==> src/rtl/adder_sched_pkg.sv <==
// Shared types and defaults for the scheduled adder.
// Latency: n/a (declarations only).
// Backpressure: n/a.
package adder_sched_pkg;

    localparam int DEF_WIDTH = 8;
    localparam int DEF_NREQ  = 4;

    typedef enum logic {
        EMPTY = 1'b0,
        FULL  = 1'b1
    } state_t;

endpackage

==> src/rtl/adder_sched_rr_arbiter.sv <==
// Round-robin arbiter: one-hot grant to the first request at or after ptr.
// Latency: combinational.
// Backpressure: none; the caller qualifies the grant.
module rr_arbiter #(
    parameter int NREQ = 4,
    parameter int PW   = (NREQ > 1) ? $clog2(NREQ) : 1
) (
    input  logic [NREQ-1:0] req,
    input  logic [PW-1:0]   ptr,
    output logic [NREQ-1:0] gnt
);

    logic [PW-1:0] idx;

    // Scan offsets from far to near so the nearest request to ptr wins;
    // NREQ is a power of two so the PW-bit add wraps modulo NREQ.
    always_comb begin
        gnt = '0;
        idx = '0;
        for (int k = NREQ - 1; k >= 0; k--) begin
            idx = ptr + PW'(k);
            if (req[idx]) begin
                gnt      = '0;
                gnt[idx] = 1'b1;
            end
        end
    end

endmodule

==> src/rtl/adder_sched.sv <==
// Round-robin scheduled adder: picks one requester, registers a+b with carry.
// Latency: one cycle from transfer to res_valid.
// Backpressure: req_ready held low while the result register is full and unconsumed.
module adder_sched
    import adder_sched_pkg::*;
#(
    parameter  int WIDTH = DEF_WIDTH,
    parameter  int NREQ  = DEF_NREQ,
    localparam int IDW   = (NREQ > 1) ? $clog2(NREQ) : 1
) (
    input  logic                  clk,
    input  logic                  rst_n,
    input  logic [NREQ-1:0]       req_valid,
    output logic [NREQ-1:0]       req_ready,
    input  logic [NREQ*WIDTH-1:0] req_a,
    input  logic [NREQ*WIDTH-1:0] req_b,
    output logic                  res_valid,
    input  logic                  res_ready,
    output logic [WIDTH-1:0]      res_data,
    output logic                  res_carry,
    output logic [IDW-1:0]        res_id,
    output logic [7:0]            ovf_count
);

    state_t           state;
    logic [IDW-1:0]   ptr;
    logic [IDW-1:0]   gnt_idx;
    logic [NREQ-1:0]  gnt;
    logic             accept;
    logic             xfer;
    logic [WIDTH-1:0] sel_a;
    logic [WIDTH-1:0] sel_b;
    logic [WIDTH:0]   sum;

    rr_arbiter #(
        .NREQ (NREQ),
        .PW   (IDW)
    ) u_arb (
        .req (req_valid),
        .ptr (ptr),
        .gnt (gnt)
    );

    // A slot is free when empty or when the held result leaves this cycle.
    assign accept    = (state == EMPTY) || res_ready;
    assign req_ready = (rst_n && accept) ? gnt : '0;
    assign xfer      = |req_ready;
    assign res_valid = (state == FULL);

    always_comb begin
        gnt_idx = '0;
        for (int i = 0; i < NREQ; i++) begin
            if (gnt[i]) gnt_idx = IDW'(i);
        end
        sel_a = req_a[gnt_idx*WIDTH +: WIDTH];
        sel_b = req_b[gnt_idx*WIDTH +: WIDTH];
        sum   = {1'b0, sel_a} + {1'b0, sel_b};
    end

    always_ff @(posedge clk or negedge rst_n) begin
        if (!rst_n) begin
            state     <= EMPTY;
            res_data  <= '0;
            res_carry <= 1'b0;
            res_id    <= '0;
            ovf_count <= '0;
            ptr       <= '0;
        end else begin
            if (xfer) begin
                res_data  <= sum[WIDTH-1:0];
                res_carry <= sum[WIDTH];
                res_id    <= gnt_idx;
                ptr       <= gnt_idx + IDW'(1);
                if (sum[WIDTH] && (ovf_count != 8'hFF))
                    ovf_count <= ovf_count + 8'd1;
            end
            case (state)
                EMPTY:   if (xfer) state <= FULL;
                FULL:    if (res_ready && !xfer) state <= EMPTY;
                default: state <= EMPTY;
            endcase
        end
    end

endmodule

==> config.mk <==
export PLATFORM = asap7
export DESIGN_NAME = adder_sched
export DESIGN_NICKNAME = d
export VERILOG_FILES = /design/src/rtl/adder_sched_pkg.sv /design/src/rtl/adder_sched_rr_arbiter.sv /design/src/rtl/adder_sched.sv
export SDC_FILE = /design/constraint.sdc
export NUM_CORES = 1
export LEC_CHECK = 0
export ABC_AREA = 0
export CORE_ASPECT_RATIO = 0.75
export CORE_MARGIN = 0.5
export CORE_UTILIZATION = 36
export CORNER = BC
export DETAILED_ROUTE_END_ITERATION = 12
export DONT_BUFFER_PORTS = 1
export HOLD_SLACK_MARGIN = 10.0
export PLACE_DENSITY_LB_ADDON = 0.12
export SLEW_MARGIN = 10
export SYNTH_ARGS = -nofsm -noshare
export SYNTH_HDL_FRONTEND = slang
export SYNTH_SLANG_ARGS = --single-unit
==> constraint.sdc <==
# times in ps, capacitances in fF
create_clock -name clk -period 420 [get_ports clk]
set_input_delay 42 -clock clk [delete_from_list [all_inputs] [get_ports clk]]
set_output_delay 42 -clock clk [all_outputs]
set_load 1 [all_outputs]
# After elaboration in Yosys (flattened, before gate mapping)
# Cells that the tools add are included.
# Widths: inputs -> output; s select.
[totals]
ff_bits = 22
inputBits = 71
out_inout_bits = 24
elab_cells = 62
[op_classes]
n_reduce_logical = 11
n_mux = 27
bitwise = 1
n_addsub = 6
eq_ne = 1
magnitude_cmp = 8
shift = 2
[ops]
columns = ["operator", "n"]
rows = [
  ["$shiftx 32x6->8", 2],
  ["$mux 4", 5],
  ["$lt 2x3->1 const B", 4],
  ["$mux 1", 11],
  ["$add 8x8->9", 1],
  ["$add 8x1->8 const B", 1],
  ["$bmux 1 s2", 4],
  ["$demux 1 s2", 4],
  ["$ge 2x1->1 const B", 4],
  ["$ne 8x8->1 const B", 1],
  ["$logic_and 1x1->1", 7],
  ["$add 2x1->2 const B", 2],
  ["$add 2x2->2 const B", 2],
  ["$mux 2", 2],
  ["$reduce_or 4->1", 1],
  ["$pmux 1 s2", 1],
  ["$reduce_and 2->1", 1],
  ["$logic_not 1->1", 1],
  ["$logic_or 1x1->1", 1],
  ["$not 1->1", 1],
]

# Longest topological paths before layout
# Gate-level depths: netlist of the first run.
[logic_depth]
ltp_word = 16
mapped_depth = 19
depth_no_buf = 15

# Cells and area by module
# A second synthesis of the first run with hierarchy kept.
[hier_totals]
cells_unflattened = 266
area_unflattened_um2 = 30.866
[modules_own_cells]
columns = ["module", "seq_area_each_um2", "cells_each", "instances", "area_each_um2"]
rows = [
  ["adder_sched", 8.340, 244, 1, 28.635],
  ["rr_arbiter", 0.000, 22, 1, 2.231],
]

# Worst setup path after synthesis of the first run
# OpenSTA, ideal clock, no wires.
[synth_timing]
path_type = "reg-to-reg"
from = "reg ptr[1]"
to = "reg res_data[7]"
setup_ps = 14.8
path_stages_with_launch = 17
t_required_ps = 405.2
arrival_time_ps = 384.0
path_slack_ps = 21.3
synth_period_minus_slack_ps = 398.7
path_buffers = 2
cell_sequence = "DFFASRHQNx1 -> BUFx4f -> AO21x1 -> AOI211x1 -> NAND2x1 -> BUFx3 -> OA22x2 -> OA21x2 -> AND2x2 -> FAx1 -> INVx1 -> FAx1 -> MAJx2 -> MAJx2 -> AO221x1 -> AOI21x1 -> OA31x2"
[synth_between]
elab_chain_cells = 14
word_cells_on_any_way = 43
classes_between = "add/sub: 4; order compare: 8; shift: 2; mux: 24; reduce/logical: 5"
[synth_lines]
columns = ["element", "line", "rtl"]
rows = [
  ["start: declaration", "adder_sched.sv:26", "logic [IDW-1:0] ptr;"],
  ["start signal: assignment", "adder_sched.sv:73", "ptr <= gnt_idx + IDW'(1);"],
  ["$add 2x2->2", "adder_sched_rr_arbiter.sv:21", "idx = ptr + PW'(k);"],
  ["$lt 2x3->1 (implied by the code) / $ge 2x1->1 (equally long branches)", "adder_sched_rr_arbiter.sv:24", "gnt[idx] = 1'b1;"],
  ["$logic_and 1x1->1 (implied by the code)", "adder_sched_rr_arbiter.sv:24", ""],
  ["$mux 1 (implied by the code)", "adder_sched_rr_arbiter.sv:24", ""],
  ["$demux 1 s2", "adder_sched_rr_arbiter.sv:24", ""],
  ["$mux 4 (3 in a row)", "adder_sched_rr_arbiter.sv:22", "if (req[idx]) begin"],
  ["$mux 4 (*)", "adder_sched_rr_arbiter.sv:22", ""],
  ["$mux 1", "adder_sched.sv:53", "if (gnt[i]) gnt_idx = IDW'(i);"],
  ["$mux 2 (2 in a row)", "adder_sched.sv:53", ""],
  ["$shiftx 32x6->8 (on tied branches)", "adder_sched.sv:55, adder_sched.sv:56", ""],
  ["$add 8x8->9", "adder_sched.sv:57", "sum = {1'b0, sel_a} + {1'b0, sel_b};"],
  ["end signal: assignment", "adder_sched.sv:70", "res_data <= sum[WIDTH-1:0];"],
  ["end: declaration", "adder_sched.sv:19", "output logic [WIDTH-1:0] res_data,"],
]
# Mark *: on every way between the ends. The rest lies on a longest branch, timed or not. The select of a mux whose other input is x is not followed.
# A chain may end at the register's enable or synchronous reset.

# Worst setup path in the final report of the first run
# Same ends and word-level chain as after synthesis.

==> impl_results.md, run 1 <==
- Largest net degree at the start of global routing: 23
- Status: finished, final reports clean
- Die width: roughly 12 um
- Share of async-settable or async-resettable flops after synthesis: 1.00
- Normalized max-slew margin: 0.668
- Prevailing post-synth register cell: DFFASRHQNx1
- Worst stage delay on the critical path: between 50 and 60 ps
- Area fraction of the dominant cell type after synthesis: 0.240
- Last weighted congestion value of the routability-driven placer: 0.545
- Layout-stage area growth over the synthesis result: 6.33%
- Clock period minus worst slack: between 400 and 500 ps
- Number of standard cells in the final layout excluding fillers: 359
- Starting Density: 0.368
- Via density: 7.26
- Sum of overflow across all layers after global routing: 0
- Number of buffers inserted for hold repair after clock tree synthesis: 3
- Power density over cell area: 24900 mW/mm^2
- Class of the tightest hold or removal check: in -> async
- Wire length of the first global-routing pass: 1.16 mm
- CTS tree: built
- Number of hold violations in the final report: 0
- Top cell type by total area after synthesis: DFFASRHQNx1
- CP Cell Sequence: INVx1 > AO21x1 > AOI221x1 > BUFx3 > AND2x2 > AO21x1 > OA21x2 > AND2x2 > FAx1 > INVx1 > FAx1 > MAJx2 > MAJx2 > AO221x1 > AND3x1 > OA31x2
- Post-CTS clock slew at the launch and capture registers of the worst setup and hold paths: approximately 19 ps
- Final clock period utilization by the worst path: 0.955
- Crit path max-delay cell type: DFFASRHQNx1
- Post-synthesis instance area: ~35 um^2
- Per-instance average area after synthesis: ~0.13 um^2
- Number of standard-cell rows in the floorplan: 31
- Peak supply drop: 0.00694 V
- Longest Clk Path Bufs: 2
- End-of-flow core utilization: 0.391
- Achievable frequency: 2.49 GHz
- Startpoint type of the worst setup path: register
- Synth unique cells: 42
- Clock buffers created by TritonCTS: 3
- Syn Inst Count: 277
- Setup slack after placement: 22.1 ps
- Via count of the first global-routing pass: 2430
- Worst Path Max Fanout: 14
- Root Driver: BUFx4
- # DRC: 0
- Endpoint class of the critical path: register
- Wire length per cell: 2.09 um
- Final count of negative-setup-slack endpoints: 0
- Detailed-placement wirelength estimate: between 600 and 700 um
- Total negative setup slack: 0 ps
- Total wire length: 749 um
- Total setup buffers inserted after CTS: 0
- Die Outline Area: 117 um^2
- Count of port buffers added during placement: 0
- Total via count in the routed design: 2606
- Fraction of final layout cells sized beyond drive strength 1: 0.380
- Final net count: roughly 370
- GRT Total Usage: 0.0777
- Arrival time worst endpoint: around 430 ps
- Crit path kind: reg -> reg
- Violation count after the first detailed-routing iteration: 90
- Final slew viol count: 0
- Pre-Repair DR Iteration Count: 3
- Main area contributors after synthesis: DFFASRHQNx1 (24%), AND2x2 (7.8%), OA211x2 (5.4%)
- Setup clock skew after layout: roughly 2.4 ps
- Proportion of synthesized chip area in sequential cells: 0.240
- RSZ-0062 raised after global routing: false
- Worst setup margin: 18.7 ps
- Clock latency on the worst-skew pair: 40 ps
- Post-route ant nets: 0
- Chip Height: 9.51 um
- Core region area: ~94 um^2
- DP Cell Count: between 300 and 400
- P_leak: slightly above 0.02 uW
- Sink count of the clock tree: 22
- Required time at the worst-slack endpoint: around 450 ps
- Number of gates given a new drive strength after cts: 0
- Yosys warning total: 1
- H-tree depth: 1
- Synthesis-stage register bit count: 22
- Worst-Margin Slew: 106 ps
- Antenna fix cells: 0
- I/O pins: 95
- Maximum Capacitance Violations: 0
[cells in the final DEF (no fill, tap or decap), types with 5 or more instances in the layout]
cell type    count
AO21x1          16
AND2x2          31
OA21x2          11
OA22x2          10
AO221x1          6
OAI21x1          8
OAI22x1          5
AND3x1           5
XNOR2x1          7
OR3x1            9
BUFx3            8
NAND2x1         10
DFFASRHQNx1     22
OA211x2         16
INVx1           36
TIEHIx1         22
AOI21x1          9
NOR2x1          12
OR2x2           10
AOI211x1         5
[through the flow]
step                      total power [uW]  area, um^2  hold WS [ps]
after floorplan                        841        35.7          25.1
after global placement                 875        36.4          25.5
after detailed placement               877        36.4          25.4
after CTS                              926        37.0          10.2
after global routing                   959        37.0          10.3
final                                  920        37.0          8.51
[power by group]
part           internal (uW)  leakage [uW]  switching [uW]
logic                    358        0.0174             341
registers                143       0.00265            31.7
clock network           18.5      0.000277            26.6
[cell usage after synthesis (all sizes together), types with 2 or more instances]
cell and n:
NAND2 10, OAI22 5, XNOR2 11, FA 2
DFFASRHQN 22, AO21 16, BUF 16, AND2 32
OAI21 8, AO22 3, AO221 6, NOR2 12
AOI211 5, OA21 11, AOI21 9, INV 37
MAJ 4, AND4 3, OR2 10, OA22 10
XOR2 4, OA211 16, AND3 5, OR3 10
[worst paths after layout]
path	start	end	slack (ps)	depth (start not counted)
hold / removal	rst_n	res_id[0]	9	1
hold reg to reg	ovf_count[0]	ovf_count[0]	42	1
setup reg to reg	ptr[1]	res_data[7]	19	16
min in group clk	res_ready	res_valid	18	3
setup / recovery	ptr[1]	res_data[7]	19	16
max in group asynchronous	rst_n	res_carry	394	1
[cell type report]
type | instances | area (um^2)
fillers | 508 | 57.5
multi-input cells | 201 | 22.9
flip-flops and latches | 22 | 8.34
well taps | 62 | 1.81
inverters | 37 | 1.63
tie cells | 22 | 0.962
repair buffers | 11 | 0.919
clock buffers | 3 | 0.306
clock inverters | 1 | 0.0729
[metal layers]
layer  track usage  wire, um  up-vias
M5          0.0224        48        0
M3           0.141       311      169
M6               0         0        0
M7               0         0        -
M1               -         -      972
M4          0.0295        72       60
M2           0.188       317     1405
[critical path: cells and delay by family, from the launching register on]
family | cells | cell delay (ps)
AOI/OAI and AO/OA | 6 | 127
and+or+nand+nor | 3 | 56
DFF | 1 | 57
adders and majority gates | 4 | 80
buffers and inverters | 3 | 62
[flip-flops by register name, indices dropped and copies added (netlist names)]
name and count:
ovf_count 8, ptr 2, res_carry 1, res_data 8, res_id 2, res_valid 1
[logic make-up after synthesis]
kind of cell,Yosys count,share of synthesized area
other cells,1,0.00126
compound gates,96,0.343
buf+inv,53,0.0994
simple gates,84,0.217
xor+xnor,15,0.0721
fa+ha+maj,6,0.0268
flops,22,0.240
Note: power is estimated with default switching activity, not from simulation.
==> run 2: changes to the inputs <==
CORE_UTILIZATION = 60   (was 36)
==> impl_results.md, run 2 (synthesis gave the netlist of run 1 again) <==
- # DRC: 0 (unchanged)
- P_leak: 0.0202 uW (-0.42%)
- Clock period minus worst slack: 403 ps (+1.34 ps)
- Detailed-placement wirelength estimate: 530 um (-14%)
- Wire length per cell: 1.89 um (-9.4%)
- Normalized max-slew margin: 0.683 (+0.0153)
- Number of gates given a new drive strength after cts: 0 (unchanged)
- Clock buffers created by TritonCTS: 3 (unchanged)
- Worst setup margin: 17.4 ps (-1.34 ps)
- Antenna fix cells: 0 (unchanged)
- Commonest cells after routing, fill and taps aside: INVx1 (36), AND2x2 (31), DFFASRHQNx1 (22), TIEHIx1 (22)
- Die width: 9.79 um (-21%)
- Number of hold violations in the final report: 0 (unchanged)
- Post-CTS clock slew at the launch and capture registers of the worst setup and hold paths: 28 ps (+9 ps)
- Layout-stage area growth over the synthesis result: 4.95%
- Number of buffers inserted for hold repair after clock tree synthesis: 3 (unchanged)
- Pre-Repair DR Iteration Count: 4 (+1)
- Number of standard cells in the final layout excluding fillers: 344 (-4.2%)
- Total setup buffers inserted after CTS: 0 (unchanged)
- DP Cell Count: 337 (-4.3%)
- Fraction of final layout cells sized beyond drive strength 1: 0.378 (-0.00209)
- Total negative setup slack: 0 ps (unchanged)
- Crit path kind: reg -> reg
- Overall power: 912 uW (-0.81%)
- Routed wire length on M4: 93 um (+29%)
- Startpoint type of the worst setup path: register
- GRT Total Usage: 0.109 (+0.0309)
- Largest net degree at the start of global routing: 23 (unchanged)
- Die Outline Area: 74.3 um^2 (-37%)
- Routed length on M3: 270 um (-13%)
- Worst Path Max Fanout: 10 (-4)
- Violation count after the first detailed-routing iteration: 43 (-52%)
- I/O pins: 95 (unchanged)
- Final clock period utilization by the worst path: 0.959 (+0.00319)
- Biggest regs: ovf_count (8), res_data (8)
- Root Driver: BUFx2
- Achievable frequency: 2.48 GHz (-0.33%)
- Sink count of the clock tree: 22 (unchanged)
- Chip Height: 7.59 um (-20%)
- R2r startpoint: ptr[1]
- Core region area: 56.7 um^2 (-40%)
- Source of the critical timing path: ptr[1]
- Longest Clk Path Bufs: 2 (unchanged)
- Wire length of the first global-routing pass: 1.05 mm (-10%)
- Starting Density: 0.613 (+0.245)
- Total via count in the routed design: 2594 (-0.46%)
- CTS tree: built
- H-tree depth: 1 (unchanged)
- Most common cell after layout, fill and taps aside: INVx1
- Final count of negative-setup-slack endpoints: 0 (unchanged)
- Number of standard-cell rows in the floorplan: 24 (-23%)
- Peak supply drop: 0.00550 V (-21%)
- Final net count: 370 (-0.27%)
- Via density: 7.54 (+3.9%)
- Setup slack after placement: 23.5 ps (+1.47 ps)
- Power density over cell area: 25000 mW/mm^2 (+0.50%)
- Final slew viol count: 0 (unchanged)
- Required time at the worst-slack endpoint: 443 ps (-5 ps)
- Maximum Capacitance Violations: 0 (unchanged)
- Status: finished, final reports clean
- Total wire length: 650 um (-13%)
- Count of port buffers added during placement: 0 (unchanged)
- Via count of the first global-routing pass: 2368 (-2.6%)
- Clock latency on the worst-skew pair: 36 ps (-5 ps)
- Endpoint class of the critical path: register
- Number of fillers in the final layout: 328 (-35%)
- Last weighted congestion value of the routability-driven placer: 0.543 (-0.44%)
- Class of the tightest hold or removal check: in -> async
- RSZ-0062 raised after global routing: false
- Worst-Margin Slew: 101 ps (-4.89 ps)
- Arrival time worst endpoint: 426 ps (-3 ps)
- Post-route ant nets: 0 (unchanged)
- Sum of overflow across all layers after global routing: 0 (unchanged)
- DRT M2 WL: 253 um (-20%)
- Setup clock skew after layout: 3.20 ps (+0.754 ps)
## run 2: cell count changes in the layout (fill, tap and decap cells not counted), sizes merged
| cell | before | now |
|---|---|---|
| INV | 38 | 37 |
## run 2: per-stage QoR
| stage | hold WS [ps] | cell area, um^2 | util |
|---|---|---|---|
| after global placement | 25.5 | 35.9 | 0.633 |
| after floorplan | 25.1 | 35.7 | - |
| after global routing | 12.4 | 36.5 | 0.644 |
| after CTS | 12.4 | 36.5 | 0.644 |
| after detailed placement | 25.4 | 35.9 | 0.633 |
| final | 12.1 | 36.5 | 0.644 |
## run 2: report_power, final
| part | switching (uW) | total, uW | internal, uW |
|---|---|---|---|
| logic | 336 | 693 | 356 |
| clock network | 24.6 | 45.0 | 20.5 |
| registers | 31.6 | 175 | 143 |
## run 2: cell type report
type                    instances  area, um^2  share of cell area
well taps                      48        1.40              0.0384
repair buffers                 10       0.831              0.0228
inverters                      37        1.63              0.0447
flip-flops and latches         22        8.34               0.229
clock buffers                   4       0.394              0.0108
tie cells                      22       0.962              0.0264
multi-input cells             201        22.9               0.628
## run 2: worst paths after layout
| path | to | slack [ps] | depth (start not counted) |
|---|---|---|---|
| max | res_data[7] | 17 | 15 |
| min | ptr[1] | 12 | 1 |
| max reg2reg | res_data[7] | 17 | 15 |
| min reg2reg | ovf_count[1] | 42 | 1 |
| max in group asynchronous | res_data[4] | 390 | 1 |
| min in group clk | res_valid | 22 | 3 |
## run 2: per-layer routing
layer	vias up	track usage	share of wire
M3	223	0.183	0.42
M6	0	0	0
M5	0	0.0308	0.051
M1	969	-	-
M4	52	0.0465	0.14
M2	1350	0.274	0.39
M7	-	0	0
## run 2: worst max-delay path, stage by stage, from the launching register on
cell and delay (ps):
DFFASRHQNx1 60, INVx1 23, AO21x1 25, AOI221x1 45
AND2x2 29, AO21x1 16, OA21x2 18, AND2x2 17
FAx1 15, INVx1 14, FAx1 24, MAJx2 24
MAJx2 19, AO221x1 19, AND3x1 20, OA31x2 20
==> run 3: changes to the inputs <==
CORE_MARGIN = 3   (was 0.5)
==> impl_results.md, run 3 (synthesis gave the netlist of run 1 again) <==
- Status: finished, final reports clean
- Final slew viol count: 0 (unchanged)
- Count of port buffers added during placement: 0 (unchanged)
- Starting Density: 0.640 (+0.0267)
- Wire length per cell: 2.62 um (+38%)
- Setup clock skew after layout: 3.71 ps (+0.513 ps)
- Wire length of the first global-routing pass: 1.32 mm (+26%)
- Total wire length: 900 um (+38%)
- Fraction of final layout cells sized beyond drive strength 1: 0.383 (+0.00417)
- GR Layer Usage M2: 0.102 (-0.172)
- Most common cell after layout, fill and taps aside: INVx1
- Violation count after the first detailed-routing iteration: 76 (+77%)
- Power density over cell area: 25000 mW/mm^2 (about the same)
- Worst setup margin: 31.3 ps (+13.9 ps)
- Cell Int Power: 517 uW (-0.65%)
- Total via count in the routed design: 2576 (-0.69%)
- Number of standard cells in the final layout excluding fillers: 344 (unchanged)
- Pre-Repair DR Iteration Count: 3 (-1)
- Maximum Capacitance Violations: 0 (unchanged)
- Total negative setup slack: 0 ps (unchanged)
- M4 usage in global routing: 0.0636 (+0.0171)
- Last weighted congestion value of the routability-driven placer: 0.532 (-2.0%)
- Commonest cells after routing, fill and taps aside: INVx1 (36), AND2x2 (31), DFFASRHQNx1 (22), TIEHIx1 (22)
- Number of gates given a new drive strength after cts: 0 (unchanged)
- Number of standard-cell rows in the floorplan: 23 (-4.2%)
- Power share of the sequential group: 0.191 (about the same)
- Class of the tightest hold or removal check: in -> async
- R2R depth: 16 (+1)
- I/O pins: 95 (unchanged)
- Crit Reg-Reg Endpoint: res_data[7]
- Largest net degree at the start of global routing: 23 (unchanged)
- Source of the critical timing path: ptr[1]
- Core region area: 54.3 um^2 (-4.2%)
- Longest Clk Path Bufs: 2 (unchanged)
- Post-CTS clock slew at the launch and capture registers of the worst setup and hold paths: 28 ps (about the same)
- Post-route ant nets: 0 (unchanged)
- Cell area after layout: 36.6 um^2 (+0.24%)
- Crit path kind: reg -> reg
- Endpoint class of the critical path: register
- End-of-flow core utilization: 0.673 (+0.0296)
- Startpoint type of the worst setup path: register
- Layout-stage area growth over the synthesis result: 5.20%
- # DRC: 0 (unchanged)
- Antenna fix cells: 0 (unchanged)
- H-tree depth: 1 (unchanged)
- Biggest regs: ovf_count (8), res_data (8)
- DP Cell Count: 336 (-0.30%)
- Arrival time worst endpoint: 412 ps (-13 ps)
- Detailed-placement wirelength estimate: 777 um (+47%)
- Setup slack after placement: 15.5 ps (-8.04 ps)
- Comb power frac: 0.772 (+0.013)
- Root Driver: BUFx2
- Die width: 14.8 um (+51%)
- Slack of the worst reg-to-reg path: 31 ps (+14 ps)
- Normalized max-slew margin: 0.675 (-0.00739)
- Peak supply drop: 0.00964 V (+75%)
- Clock buffers created by TritonCTS: 3 (unchanged)
- Final net count: 373 (+0.81%)
- Fraction of power spent switching nets: 0.435 (+0.00551)
- Global routing's busiest layer: M2
- CTS tree: built
- Via count of the first global-routing pass: 2424 (+2.4%)
- Chip Height: 12.6 um (+66%)
- End of the critical path: res_data[7]
- Worst Path Max Fanout: 9 (-1)
- Switching component of the power: 399 uW (+1.6%)
- Clock share of power: 0.037 (-0.012)
- Clock period minus worst slack: 389 ps (-13.9 ps)
- Die Outline Area: 186 um^2 (+150%)
- Via density: 7.49 (-0.69%)
- Achievable frequency: 2.57 GHz (+3.6%)
- RSZ-0062 raised after global routing: false
- Sink count of the clock tree: 22 (unchanged)
- Clock latency on the worst-skew pair: 35 ps (about the same)
- Required time at the worst-slack endpoint: 443 ps (about the same)
- Sum of overflow across all layers after global routing: 0 (unchanged)
- Final clock period utilization by the worst path: 0.926 (-0.0330)
- M3 Track Usage GR: 0.0840 (-0.0992)
- Number of hold violations in the final report: 0 (unchanged)
- GRT Total Usage: 0.0564 (-0.0522)
- Post-DP Area: 35.9 um^2 (about the same)
- P_leak: 0.0204 uW (+0.60%)
- Final count of negative-setup-slack endpoints: 0 (unchanged)
- Worst-Margin Slew: 104 ps (+2.36 ps)
- R2r startpoint: ptr[1]
==> run 3: cell types whose count changed in the layout (fill, tap and decap cells not counted), sizes merged <==
cell and change:
BUF +2
==> run 3: final cells by class <==
cell class | count | area, um^2
multi-input combinational | 201 | 22.9
clock buffer | 3 | 0.219
tie | 22 | 0.962
timing repair buffer | 13 | 1.15
tap | 46 | 1.34
inverter | 37 | 1.63
fill | 326 | 17.7
sequential | 22 | 8.34
==> run 3: how the worst min path moves through the flow <==
stage | start | endpoint | cells after the start
after floorplan | rst_n | ovf_count[0] | 0
after global placement | rst_n | ovf_count[5] | 0
after detailed placement | rst_n | ovf_count[4] | 0
after CTS | rst_n | ovf_count[5] | 1
after global routing | rst_n | ovf_count[1] | 1
final | rst_n | ovf_count[1] | 1
==> run 3: stage by stage <==
step                total power (uW)  hold WS (ps)
CTS                              914          12.7
global placement                 872          26.1
detailed placement               878          26.1
finish                           915          11.5
global route                     956          10.7
floorplan                        841          25.1
==> run 3: power by group through the flow <==
stage / clock (uW) / sequential (uW) / combinational (uW)
5_1_grt: 37.0 / 178 / 740
2_1_floorplan: 0 / 175 / 665
4_1_cts: 33.7 / 175 / 705
3_5_place_dp: 0 / 178 / 700
3_3_place_gp: 0 / 177 / 694
6_report: 33.6 / 175 / 707
==> run 3: critical path, stage by stage, from the launching register on <==
cell and delay [ps]:
DFFASRHQNx1 59, BUFx3 27, OAI21x1 9, OA211x2 30
AOI211x1 16, NAND2x1 22, OA22x2 25, OA21x2 14
AND2x2 17, FAx1 15, INVx1 13, FAx1 24
MAJx2 24, MAJx2 19, AO221x1 19, AND3x1 21
OA31x2 20
==> run 3: layer usage <==
| metal | vias to the layer above | routed length [um] | part of all wire |
|---|---|---|---|
| M3 | 194 | 316 | 0.35 |
| M5 | 0 | 92 | 0.10 |
| M1 | 972 | - | - |
| M2 | 1354 | 289 | 0.32 |
| M4 | 56 | 203 | 0.23 |
| M7 | - | 0 | 0 |
| M6 | 0 | 0 | 0 |
==> run 3: what timing repair did <==
action / CTS / global route
endpoints found under the setup margin: 0 / 1
setup buffers: 0 / 2
hold endpoints to repair: 23 / 0
hold buffers: 3 / 0
